[src/rtl/fir_stream_pkg.sv]
// -----------------------------------------------------------------------------
// fir_stream_pkg
//   Shared types for the FIR Avalon-ST output path.
//   - FIR_DATA_W         : default sample width
//   - PKT_CNT_W          : width of the delivered-packet counter
//   - fir_beat_t         : one stored beat {sop, eop, data}
//   - fir_framer_state_t : write-side packet framer state
// -----------------------------------------------------------------------------
package fir_stream_pkg;

   localparam int FIR_DATA_W = 32;
   localparam int PKT_CNT_W  = 16;

   typedef struct packed {
      logic                  sop;
      logic                  eop;
      logic [FIR_DATA_W-1:0] data;
   } fir_beat_t;

   typedef enum logic {
      FR_IDLE   = 1'b0,
      FR_IN_PKT = 1'b1
   } fir_framer_state_t;

endpackage

[src/rtl/fir_sync_fifo.sv]
// -----------------------------------------------------------------------------
// fir_sync_fifo
//   Generic single-clock show-ahead FIFO. The head entry is always presented on
//   pop_data; pop consumes it. Count is derived from the pointer difference so
//   full and empty are unambiguous with DEPTH a power of two.
// Ports
//   clk, rst_n : clock, asynchronous active-low reset (pointers cleared)
//   push       : write push_data this cycle (ignored when full unless popping)
//   push_data  : entry to write
//   pop        : consume the head entry (ignored when empty)
//   pop_data   : head entry (undefined contents when empty)
//   full/empty : occupancy flags
//   count      : number of stored entries, 0..DEPTH
// -----------------------------------------------------------------------------
module fir_sync_fifo #(
   parameter int WIDTH = 34,
   parameter int DEPTH = 16
) (
   input  logic                     clk,
   input  logic                     rst_n,
   input  logic                     push,
   input  logic [WIDTH-1:0]         push_data,
   input  logic                     pop,
   output logic [WIDTH-1:0]         pop_data,
   output logic                     full,
   output logic                     empty,
   output logic [$clog2(DEPTH):0]   count
);

   localparam int AW = $clog2(DEPTH);
   localparam logic [AW:0] DEPTH_C = (AW+1)'(DEPTH);

   logic [WIDTH-1:0] mem [DEPTH];
   logic [AW:0]      wr_ptr;
   logic [AW:0]      rd_ptr;
   logic             do_push;
   logic             do_pop;

   assign count = wr_ptr - rd_ptr;
   assign full  = (count == DEPTH_C);
   assign empty = (count == '0);

   // A push at full is legal when the head is leaving in the same cycle.
   assign do_pop  = pop && !empty;
   assign do_push = push && (!full || do_pop);

   always_ff @(posedge clk or negedge rst_n) begin
      if (!rst_n) begin
         wr_ptr <= '0;
         rd_ptr <= '0;
      end else begin
         if (do_push) wr_ptr <= wr_ptr + 1'b1;
         if (do_pop)  rd_ptr <= rd_ptr + 1'b1;
      end
   end

   // Storage needs no reset: the pointers alone define what is valid.
   always_ff @(posedge clk) begin
      if (do_push) mem[wr_ptr[AW-1:0]] <= push_data;
   end

   assign pop_data = mem[rd_ptr[AW-1:0]];

endmodule

[src/rtl/fir_source_buffer.sv]
// -----------------------------------------------------------------------------
// fir_source_buffer
//   Output stage of the FIR Avalon-ST path. Beats arrive from the sideband
//   delay pipeline and cannot be stalled, so they are framed, buffered in a
//   show-ahead FIFO and presented on a backpressurable source. sink_ready is
//   generated with enough headroom for the PIPE_LAT beats already in flight.
// Ports
//   clk, rst_n            : clock, asynchronous active-low reset
//   in_data/valid/sop/eop : delayed beat from the pipeline (never refused)
//   sink_ready            : registered ready returned upstream
//   source_data/valid/sop/eop, source_ready : Avalon-ST source, readyLatency 0
//   err_clear             : pulse clearing the sticky error flags
//   overflow_err          : sticky, a framed beat found the FIFO full
//   framing_err           : sticky, SOP inside a packet or beat outside one
//   pkt_count             : EOP beats accepted at the source, wrapping
//
// Handshake: a source transfer happens on a clk edge where source_valid and
// source_ready are both 1. While source_valid=1 and source_ready=0 the head
// entry is held, so data/sop/eop stay stable. source_valid never depends on
// source_ready. Upstream, sink_ready in cycle c permits one beat to arrive
// here PIPE_LAT cycles later; in_valid itself is always taken.
// -----------------------------------------------------------------------------
module fir_source_buffer
   import fir_stream_pkg::*;
#(
   parameter int DATA_W   = FIR_DATA_W,
   parameter int DEPTH    = 16,
   parameter int PIPE_LAT = 5
) (
   input  logic                  clk,
   input  logic                  rst_n,
   input  logic [DATA_W-1:0]     in_data,
   input  logic                  in_valid,
   input  logic                  in_sop,
   input  logic                  in_eop,
   output logic                  sink_ready,
   output logic [DATA_W-1:0]     source_data,
   output logic                  source_valid,
   output logic                  source_sop,
   output logic                  source_eop,
   input  logic                  source_ready,
   input  logic                  err_clear,
   output logic                  overflow_err,
   output logic                  framing_err,
   output logic [PKT_CNT_W-1:0]  pkt_count
);

   localparam int CNT_W = $clog2(DEPTH) + 1;
   localparam logic [CNT_W-1:0] DEPTH_C     = CNT_W'(DEPTH);
   localparam logic [CNT_W-1:0] READY_MIN_C = CNT_W'(PIPE_LAT + 2);

   // Elaboration-time parameter checks.
   if (DEPTH < PIPE_LAT + 3) begin : g_depth_too_small
      $error("fir_source_buffer: DEPTH must be >= PIPE_LAT+3");
   end
   if ((DEPTH & (DEPTH - 1)) != 0) begin : g_depth_not_pow2
      $error("fir_source_buffer: DEPTH must be a power of two");
   end
   if (DATA_W != FIR_DATA_W) begin : g_width_mismatch
      $error("fir_source_buffer: DATA_W must equal fir_stream_pkg::FIR_DATA_W");
   end

   fir_framer_state_t state_q;
   fir_framer_state_t state_d;

   fir_beat_t        wr_beat;
   fir_beat_t        rd_beat;
   logic             fifo_full;
   logic             fifo_empty;
   logic [CNT_W-1:0] fifo_count;

   logic             frame_ok;
   logic             frame_err_new;
   logic             ovf_new;
   logic             push;
   logic             pop;
   logic [CNT_W-1:0] count_nxt;
   logic [CNT_W-1:0] free_nxt;
   logic             ready_nxt;

   // ---------------------------------------------------------------- framer
   // frame_ok marks a beat that belongs to a packet and may be stored. An SOP
   // inside a packet is flagged but still stored as the start of a new packet.
   always_comb begin
      state_d       = state_q;
      frame_ok      = 1'b0;
      frame_err_new = 1'b0;
      if (in_valid) begin
         case (state_q)
            FR_IDLE: begin
               if (in_sop) begin
                  frame_ok = 1'b1;
                  state_d  = in_eop ? FR_IDLE : FR_IN_PKT;
               end else begin
                  frame_err_new = 1'b1;
               end
            end
            FR_IN_PKT: begin
               frame_ok = 1'b1;
               if (in_sop) frame_err_new = 1'b1;
               if (in_eop) state_d = FR_IDLE;
            end
            default: state_d = FR_IDLE;
         endcase
      end
   end

   always_ff @(posedge clk or negedge rst_n) begin
      if (!rst_n) state_q <= FR_IDLE;
      else        state_q <= state_d;
   end

   // ------------------------------------------------------------------ FIFO
   assign pop     = !fifo_empty && source_ready;
   assign push    = frame_ok && (!fifo_full || pop);
   assign ovf_new = frame_ok && fifo_full && !pop;

   assign wr_beat.sop  = in_sop;
   assign wr_beat.eop  = in_eop;
   assign wr_beat.data = in_data;

   fir_sync_fifo #(
      .WIDTH ($bits(fir_beat_t)),
      .DEPTH (DEPTH)
   ) u_fifo (
      .clk       (clk),
      .rst_n     (rst_n),
      .push      (push),
      .push_data (wr_beat),
      .pop       (pop),
      .pop_data  (rd_beat),
      .full      (fifo_full),
      .empty     (fifo_empty),
      .count     (fifo_count)
   );

   // Outputs are forced to zero while empty so nothing stale is visible.
   assign source_valid = !fifo_empty;
   assign source_data  = fifo_empty ? '0   : rd_beat.data;
   assign source_sop   = fifo_empty ? 1'b0 : rd_beat.sop;
   assign source_eop   = fifo_empty ? 1'b0 : rd_beat.eop;

   // ----------------------------------------------------------------- ready
   // Free space after this cycle's push/pop must cover the register cycle
   // plus PIPE_LAT beats that may already be travelling down the pipeline.
   assign count_nxt = fifo_count + CNT_W'(push) - CNT_W'(pop);
   assign free_nxt  = DEPTH_C - count_nxt;
   assign ready_nxt = (free_nxt >= READY_MIN_C);

   always_ff @(posedge clk or negedge rst_n) begin
      if (!rst_n) sink_ready <= 1'b0;
      else        sink_ready <= ready_nxt;
   end

   // ------------------------------------------------- errors and pkt counter
   // A clear and a new error in the same cycle leaves the flag set.
   always_ff @(posedge clk or negedge rst_n) begin
      if (!rst_n) begin
         overflow_err <= 1'b0;
         framing_err  <= 1'b0;
         pkt_count    <= '0;
      end else begin
         overflow_err <= (overflow_err && !err_clear) || ovf_new;
         framing_err  <= (framing_err  && !err_clear) || frame_err_new;
         if (pop && rd_beat.eop) pkt_count <= pkt_count + 1'b1;
      end
   end

endmodule
[config.mk]
export PLATFORM = ihp-sg13g2
export DESIGN_NAME = fir_source_buffer
export DESIGN_NICKNAME = d
export VERILOG_FILES = /design/src/rtl/fir_stream_pkg.sv /design/src/rtl/fir_sync_fifo.sv /design/src/rtl/fir_source_buffer.sv
export SDC_FILE = /design/constraint.sdc
export NUM_CORES = 1
export LEC_CHECK = 0
export BUFFER_PORTS_ARGS = -buffer_cell sg13g2_buf_4
export CORE_AREA = 18 18 355 358
export CTS_CLUSTER_SIZE = 8
export DETAILED_ROUTE_END_ITERATION = 8
export DIE_AREA = 0 0 373 376
export GPL_TIMING_DRIVEN = 0
export PLACE_DENSITY_LB_ADDON = 0.15
export SYNTH_ARGS = -nofsm -noshare
export SYNTH_HDL_FRONTEND = slang
export SYNTH_HIERARCHICAL = 1
export SYNTH_SLANG_ARGS = --single-unit
[constraint.sdc]
create_clock -name clk -period 5.7 [get_ports clk]
set_input_delay 0.855 -clock clk [delete_from_list [all_inputs] [get_ports clk]]
set_output_delay 0.855 -clock clk [all_outputs]
set_load 0.02 [all_outputs]
======== Word-level counts from Yosys, hierarchy flattened ========
Memories as Yosys holds them, arrays and structs flattened.
Index checks and enable logic that the tools add are counted.
Widths: inputs -> output; s select.
storage, ports and cells
  register bits ........................... 30
  latch bits .............................. 0
  memory bits (writable) .................. 544
  bits in read-only memories .............. 0
  input bits .............................. 39
  output and inout port bits .............. 54
  word-level logic and storage cells ...... 50
  memories kept ........................... 1
memories
  memory      words  bits a word  read ports  clocked after memory_dff  wr ports  line                 source
  u_fifo.mem  16     34           1           0                         1         fir_sync_fifo.sv:33  logic [WIDTH-1:0] mem [DEPTH];
operators by class
  add/sub/neg operators ................... 7
  $mul .................................... 0
  div/mod/pow operators ................... 0
  magnitude comparators ................... 1
  equal/unequal tests ..................... 1
  shift-type cells ........................ 0
  mux-type cells .......................... 14
  bitwise operators ....................... 1
  reductions and logical operators ........ 18
operators with widths
  kind                   number
  $mux 32                1
  $add 16x1->16 const B  1
  $add 5x1->5 const B    2
  $mux 1                 10
  $logic_and 1x1->1      9
  $pmux 1 s2             3
  $add 5x1->5            1
  $eq 5x5->1 const B     1
  $ge 5x3->1 const B     1
  $logic_not 5->1        1
  $sub 5x1->5            1
  $sub 5x5->5            1
  $sub 5x5->5 const A    1
  $logic_not 1->1        4
  $logic_or 1x1->1       4
  $not 1->1              1

======== Longest topological paths before layout ========
Gate-level depths: netlist of run 1.
  depth in word-level cells ............... 10
  mapped depth ............................ 20
  mapped depth without buffers ............ 12

======== Cells and area by module ========
Netlist of run 1, hierarchy kept.
modules (own cells, without submodules)
  module             times used  cells an instance  area each (µm²)  sequential area each (µm²)
  fir_sync_fifo      1           1548               48449.9          27139.8
  fir_source_buffer  1           130                2081.1           979.8

======== Least setup slack after synthesis of run 1 ========
No wires, ideal clock.
  kind .................................... register -> output
  from .................................... register u_fifo.rd_ptr[0]
  to ...................................... output port source_eop
  arrival time ............................ 1.386 ns
  data required time ...................... 4.845 ns
  path slack .............................. 3.459 ns
  cell stages (with the launch flop) ...... 7
  path buffers ............................ 3
  cells stage by stage .................... dfrbpq_1 buf_2 buf_1 buf_1 mux4_1 mux4_1 nor2b_2
RTL lines
  element                 line                     source
  from (decl)             fir_sync_fifo.sv:35      logic [AW:0] rd_ptr;
  from (signal assigned)  fir_sync_fifo.sv:53      if (do_pop) rd_ptr <= rd_ptr + 1'b1;
  to (decl)               fir_source_buffer.sv:40  output logic source_eop,

======== Worst setup path after layout of run 1 ========
  from .................................... register u_fifo.rd_ptr[1]
  to ...................................... output port source_data[30]
between the ends
  longest elaborated chain between the ends .. 3
  elaborated cells on any way between the ends .. 4
  those cells by class .................... 1 x add/sub; 1 x mux; 1 x reduce/logical; 1 x memory
RTL lines
  element               line                      source
  $sub 5x5->5           fir_sync_fifo.sv:39       assign count = wr_ptr - rd_ptr;
  $logic_not 5->1       fir_sync_fifo.sv:41       assign empty = (count == '0);
  named net fifo_empty  fir_source_buffer.sv:69   logic fifo_empty;
  $mux 32               fir_source_buffer.sv:139  assign source_data = fifo_empty ? '0 : rd_beat.data;
  to (decl)             fir_source_buffer.sv:37   output logic [DATA_W-1:0] source_data,
The timed path passes the listed nets, and every way through them passes these cells.

==> results of run 1 <==
-- area by class of cell --
class	instances	area, sq um	area share, %
sequential	574	28120	46.31
tie	544	3948	6.503
clock inverter	1	7.258	0.01195
clock buffer	97	4400	7.247
timing repair buffer	193	1836	3.024
buffer	193	4057	6.682
multi-input combinational	897	18270	30.10
inverter	13	72.58	0.1195
-- kinds of logic (layout without fill, tap and decap cells) --
group                  after synthesis  after routing  synth area share (%)
AO/OA/AOI/OAI                       19             19                0.3949
buffers and inverters              206            497                 8.172
multiplexers                       714            714                 32.35
XOR/XNOR                            35             35                 1.005
flip-flops                         574            574                 55.65
AND/OR/NAND/NOR                    129            129                 2.413
other                                1            544               0.01436
-- final timing paths --
path                                                endpoint                    startpoint  cells past startpoint  slack (ns)
worst min-delay path               pkt_count[15]$_DFFE_PN0P_     pkt_count[15]$_DFFE_PN0P_                      1        0.28
worst min register to register     pkt_count[15]$_DFFE_PN0P_     pkt_count[15]$_DFFE_PN0P_                      1        0.28
worst max register to register    u_fifo/mem[1][1]$_DFFE_PP_  u_fifo/rd_ptr[1]$_DFFE_PN0P_                     22        1.98
worst max-delay path                         source_data[30]  u_fifo/rd_ptr[1]$_DFFE_PN0P_                     13        1.94
max in group asynchronous       u_fifo/wr_ptr[1]$_DFFE_PN0P_                         rst_n                      3        4.51
min in group asynchronous           pkt_count[0]$_DFFE_PN0P_                         rst_n                      2        0.85
-- cells in the final DEF (no fill, tap or decap), drive strengths merged --
cell	n
xnor2	24
nor2	14
a221oi	1
inv	14
and4	3
nor3	8
buf	483
or3	2
or2	2
xor2	11
nand2b	6
nor2b	43
and2	7
mux2	544
and3	1
o21ai	6
a22oi	1
nand3b	1
nand4	3
nand2	11
a21o	1
mux4	170
tiehi	544
dfrbpq	574
nand3	26
nor4	2
a21oi	10
-- power by group through the flow --
stage | clock [uW] | combinational [uW] | sequential, uW
2_1_floorplan | 0 | 3890 | 8200
3_3_place_gp | 0 | 5180 | 8340
3_5_place_dp | 0 | 5340 | 8420
4_1_cts | 3750 | 5380 | 8380
5_1_grt | 3900 | 5670 | 8490
6_report | 3720 | 5310 | 8370
-- worst max-delay path, delay by kind of cell (launching register included) --
kind                   cells  cell delay, ns
buffers and inverters      8            1.55
AO/OA/AOI/OAI              1            0.23
XOR/XNOR                   1            0.20
AND/OR/NAND/NOR            3            0.37
flip-flops                 1            0.21
-- flip-flops by register name, indices dropped and copies added, names as in the netlist --
signal         count
u_fifo/mem       544
pkt_count         16
u_fifo/rd_ptr      5
u_fifo/wr_ptr      5
framing_err        1
overflow_err       1
sink_ready         1
state_q            1
-- per-layer routing --
layer	global-route usage, %	vias to the layer above
Metal5	0	-
Metal4	0.3731	2
Metal3	15.76	141
Metal2	22.73	7208
Metal1	-	7932
-- stage by stage --
step           worst slack (ns)  power (uW)
6_report                  1.935       17400
5_1_grt                   1.557       18070
4_1_cts                   1.763       17500
3_5_place_dp              1.976       13760
3_3_place_gp              2.618       13520
2_1_floorplan             3.459       12080
==> metrics, run 1 <==
result of the run=finished, violations left; violations in the final reports=max-fanout violations; Cell Chain, Critical Path=buf_16 > buf_1 > xnor2_1 > nand2_1 > or2_1 > buf_4 > a21oi_1 > buf_8 > buf_1 > buf_1 > buf_1 > nor2b_1 > buf_4; H-tree level count=4; library cell occupying the most area in the post-synthesis netlist=dfrbpq_1; Pwr Density=286.6 nW/um^2; pin count of the biggest net entering global routing=17; final WL=102.6 mm; number of max-fanout violations in the final report=1; number of antenna violations at the first check in global routing=0; number of top-level pins=just over 90; final std cell area, no fill=slightly above 60000 sq um; Antenna Nets Post-Route=0; number of max-cap violations=0; list of most frequent post-synthesis cells=574 x dfrbpq_1, 544 x mux2_1, 170 x mux4_1; RSZ-0062 raised after global routing=false; switching power=3907 uW; die width=approximately 370 um; antenna cell count=0; Internal Power=13490 uW; Layout Cells excl Fill=~2.5k; endpoints failing setup=0; number of buffers created by CTS=approximately 90; via count=around 15k; Synthesis Warnings=4; highest net fanout along the worst path=8; uppermost layer routed=Metal5; post-synthesis register bit count=roughly 570; pins over their slew limit=0; ranking of synthesized cells by area=dfrbpq_1 56%, mux2_1 20%, mux4_1 13%; post-synthesis to final-layout area growth=20.15%; tap cell count=0; per-instance average area after synthesis=~30 sq um; predominant post-synthesis flop cell=dfrbpq_1; final core occ=a little over half; critical path's slowest cell=buf_1; fraction of power consumed by combinational cells=a little under a third; later-pin clock latency in the skew report=roughly 0.34 ns; number of DRC markers in iteration 0=612; fill count=5675; clock root buffer=buf_16; area of the die=around 140000 sq um; maximum vdd ir drop=4.787 mV; detailed-route vias per instance=about 6.1; startpoint types=flop; endpoint type of the worst setup path=output port; post-synth design cell area=50530 sq um; WP data arrival=slightly below 3 ns; transition time of the tightest slew-check pin=roughly 0.63 ns; effective utilization at floorplan=44.64%; CP most frequent cell=buf_1; cell with the most instances after synthesis=dfrbpq_1; global-route total usage across every layer=under 10%; static leakage=approximately 3.8 uW; highest cell delay on the worst timing path=roughly 0.30 ns; sequential element share of the synthesized area=a little under three fifths; CTS Hold Buffers Added=0; TritonCTS clock tree=done; Reg power frac=roughly half; placed inst area=56310 sq um; WL Metal4=approximately 1.8 mm; fraction of final layout cells with drive strength greater than 1=between 10% and 20%; Initial DRT Pass Iterations=4; Post-Route Setup TNS=0 ns; net total in the final layout=about 2.5k; Metal2 WL=~55 mm; Worst EP required=between 4 and 5 ns; cell total after placement=about 2.4k; register clock-pin slew on the reported worst setup and hold paths=around 0.02 ns; gate count of the mapped netlist=roughly 1.7k; first-pass GRT wire length=between 100 and 150 mm; Worst Hold Slack=~0.28 ns; largest clock skew in the final design=between 0.008 and 0.009 ns; site row count=slightly below 90; type of the setup path with the least slack=flop to output port; wire length on Metal3=45.69 mm; fraction of synthesized cell area taken by the top area cell type=55.65%; Port Buffer Count=60; maximum buffer depth of the clock tree=3; max frequency=roughly 270 MHz; DR DRC count=0; floorplan core area=between 100000 and 150000 sq um; Routability Congestion=0.4610; post-CTS sizing=0; remaining global-route overflow=0; switching share of power=approximately 22%; worst max-slew margin expressed relative to the limit=approximately three quarters; post-CTS setup buffer count=0; min-delay worst type=flop to flop; die span in y=between 300 and 400 um; final hold violation count=0; CTS sink count=574; vias in the first global route=approximately 17k; Detailed Place HPWL=about 76 mm; time the final worst path needs with I/O delays and setup=approximately 3.8 ns; average routed wire per standard cell=40.86 um; number of distinct standard cells referenced by the synthesized netlist=39; part of the total power dissipated in the clock network=a little over a fifth; share of the cycle needed by the critical path after routing=around 66%
Power figures use the tool's default switching activity.
==> run 2, diff against run 1 <==
clock period = 3.54 ns   (was 5.7 ns; I/O delays follow)
==> metrics, run 2 (synthesized netlist as in run 1, its figures left out) <==
result of the run=finished, violations left; violations in the final reports=max-fanout violations; number of flip-flops in the largest register=544 (unchanged); switching share of power=22.46% (about the same); Initial DRT Pass Iterations=4 (unchanged); effective utilization at floorplan=44.64% (unchanged); DR DRC count=0 (unchanged); time the final worst path needs with I/O delays and setup=between 3 and 4 ns; CTS sink count=574 (unchanged); average routed wire per standard cell=40.91 um (+0.13%); global-route total usage across every layer=9.563% (about the same); pins over their slew limit=0 (unchanged); highest net fanout along the worst path=8 (unchanged); Pwr Density=460.9 nW/um^2 (+61%); max frequency=just over 300 MHz; Internal Power=21730 uW (+61%); Reg power frac=48.1% (about the same); cell total after placement=2414 (unchanged); area of the die=140200 sq um (unchanged); CTS Hold Buffers Added=0 (unchanged); part of the total power dissipated in the clock network=21.4% (about the same); final hold violation count=0 (unchanged); transition time of the tightest slew-check pin=0.6277 ns (-0.004319 ns); Antenna Nets Post-Route=0 (unchanged); H-tree level count=4 (unchanged); WP data arrival=3.44 ns (+0.53 ns); antenna cell count=0 (unchanged); worst max-slew margin expressed relative to the limit=74.97% (+0.17 points); min-delay worst type=flop to flop; end of the worst register-to-register path=u_fifo/mem[14][29]$_DFFE_PP_; final WL=102.8 mm (+0.13%); static leakage=3.784 uW (about the same); number of antenna violations at the first check in global routing=0 (unchanged); maximum vdd ir drop=7.745 mV (+62%); Port Buffer Count=60 (unchanged); die width=373 um (unchanged); fraction of final layout cells with drive strength greater than 1=13.06% (+1.6 points); first-pass GRT wire length=148.1 mm (about the same); type of the setup path with the least slack=flop to flop; number of DRC markers in iteration 0=611 (-0.16%); R2R Setup Slk=0.31 ns (-1.67 ns); number of buffers created by CTS=89 (unchanged); most frequent cells in the layout=574 x dfrbpq_1, 544 x mux2_1, 544 x tiehi, 175 x buf_1, 170 x mux4_1; largest clock skew in the final design=0.008204 ns (-0.0003266 ns); tap cell count=0 (unchanged); RSZ-0062 raised after global routing=false; detailed-route vias per instance=6.102 (+0.29%); Detailed Place HPWL=76.50 mm (unchanged); Reg2Reg Launch Point=u_fifo/rd_ptr[2]$_DFFE_PN0P_; number of max-fanout violations in the final report=1 (unchanged); post-synthesis to final-layout area growth=20.32%; Worst Hold Depth=1 (unchanged); post-route setup slack=0.3138 ns (-1.621 ns); net total in the final layout=2544 (unchanged); endpoint type of the worst setup path=flop; TritonCTS clock tree=done; switching power=6294 uW (+61%); vias in the first global route=17.10k (-0.012%); Post-Place Setup Slack=-0.1836 ns (-2.160 ns); startpoint of the lowest-slack hold path=pkt_count[15]$_DFFE_PN0P_; endpoints failing setup=0 (unchanged); Routability Congestion=0.4610 (unchanged); later-pin clock latency in the skew report=0.34 ns (about the same); share of the cycle needed by the critical path after routing=around 91%; Worst EP required=3.76 ns (-1.09 ns); reg2reg path depth=23 (+4.5%); clock root buffer=buf_16; remaining global-route overflow=0 (unchanged); floorplan core area=113200 sq um (unchanged); number of top-level pins=93 (unchanged); maximum buffer depth of the clock tree=3 (unchanged); register clock-pin slew on the reported worst setup and hold paths=0.02 ns (about the same); via count=15.33k (+0.29%); startpoint types=flop; most common cell after layout, fill and taps aside=dfrbpq_1; Layout Cells excl Fill=2512 (unchanged); pin count of the biggest net entering global routing=17 (unchanged); site row count=89 (unchanged); fill count=5673 (-0.035%); worst min-delay path endpoint=pkt_count[15]$_DFFE_PN0P_; die span in y=376 um (unchanged); fraction of power consumed by combinational cells=30.6% (about the same); number of max-cap violations=0 (unchanged)
-- run 2: how the worst max path moves through the flow --
stage	from	endpoint	slack, ns	depth (start not counted)
floorplan	u_fifo/rd_ptr[3]$_DFFE_PN0P_	u_fifo/mem[9][10]$_DFFE_PP_	1.38	18
global placement	u_fifo/rd_ptr[0]$_DFFE_PN0P_	source_data[2]	0.78	7
detailed placement	u_fifo/rd_ptr[1]$_DFFE_PN0P_	u_fifo/mem[3][11]$_DFFE_PP_	-0.18	22
CTS	u_fifo/rd_ptr[3]$_DFFE_PN0P_	u_fifo/mem[0][12]$_DFFE_PP_	0.11	22
global route	u_fifo/rd_ptr[1]$_DFFE_PN0P_	u_fifo/mem[1][3]$_DFFE_PP_	0.05	23
finish	u_fifo/rd_ptr[2]$_DFFE_PN0P_	u_fifo/mem[14][29]$_DFFE_PP_	0.31	23
-- run 2: stage by stage --
stage / util, % / TNS, ns / instance area (sq um) / total power (uW) / hold slack, ns
5_1_grt: 53.71 / 0 / 60800 / 29100 / 0.2677
4_1_cts: 53.67 / 0 / 60760 / 28180 / 0.2723
3_3_place_gp: 48.89 / 0 / 55340 / 21780 / 0.2757
6_report: 53.71 / 0 / 60800 / 28020 / 0.2834
3_5_place_dp: 49.74 / -35.03 / 56310 / 22150 / 0.2796
2_1_floorplan: - / 0 / 54470 / 19460 / 0.2679
-- run 2: layer usage --
metal	wire, um	vias to the layer above	GRT usage, %
Metal4	1673	2	0.3731
Metal1	-	7926	-
Metal3	45750	130	15.75
Metal2	55330	7270	22.75
Metal5	7	-	0
-- run 2: final cells by class --
cell class / count / area, sq um / share of cell area, %
Buffer: 193 / 4057 / 6.673
Clock inverter: 1 / 7.258 / 0.01194
Inverter: 13 / 72.58 / 0.1194
Sequential cell: 574 / 28120 / 46.25
Multi-Input combinational cell: 897 / 18280 / 30.07
Clock buffer: 97 / 4400 / 7.237
Timing Repair Buffer: 193 / 1914 / 3.148
Tie cell: 544 / 3948 / 6.494
-- run 2: timing repair --
| item | CTS | global route |
|---|---|---|
| endpoints found under the setup margin | 363 | 253 |
| resized for setup | 22 | 20 |
| setup buffers | 0 | 0 |
-- run 2: power by group through the flow --
stage,Sequential [uW],Clock [uW],Combinational (uW)
CTS,13500,6030,8660
global route,13700,6280,9150
detailed placement,13600,0,8600
floorplan,13200,0,6260
finish,13500,5980,8560
global placement,13400,0,8340
-- run 2: critical path: stages, from the launching register on --
cell,delay [ns]
dfrbpq_1,0.20
buf_16,0.09
buf_16,0.07
buf_2,0.15
nor2b_2,0.12
a21oi_2,0.08
and2_2,0.13
o21ai_1,0.07
a21oi_2,0.16
buf_8,0.12
buf_2,0.18
nor2b_1,0.07
buf_2,0.09
buf_2,0.12
buf_8,0.10
nor2_1,0.07
o21ai_1,0.14
buf_8,0.12
buf_1,0.14
nand3_1,0.09
buf_8,0.12
buf_16,0.09
buf_1,0.34
mux2_1,0.25
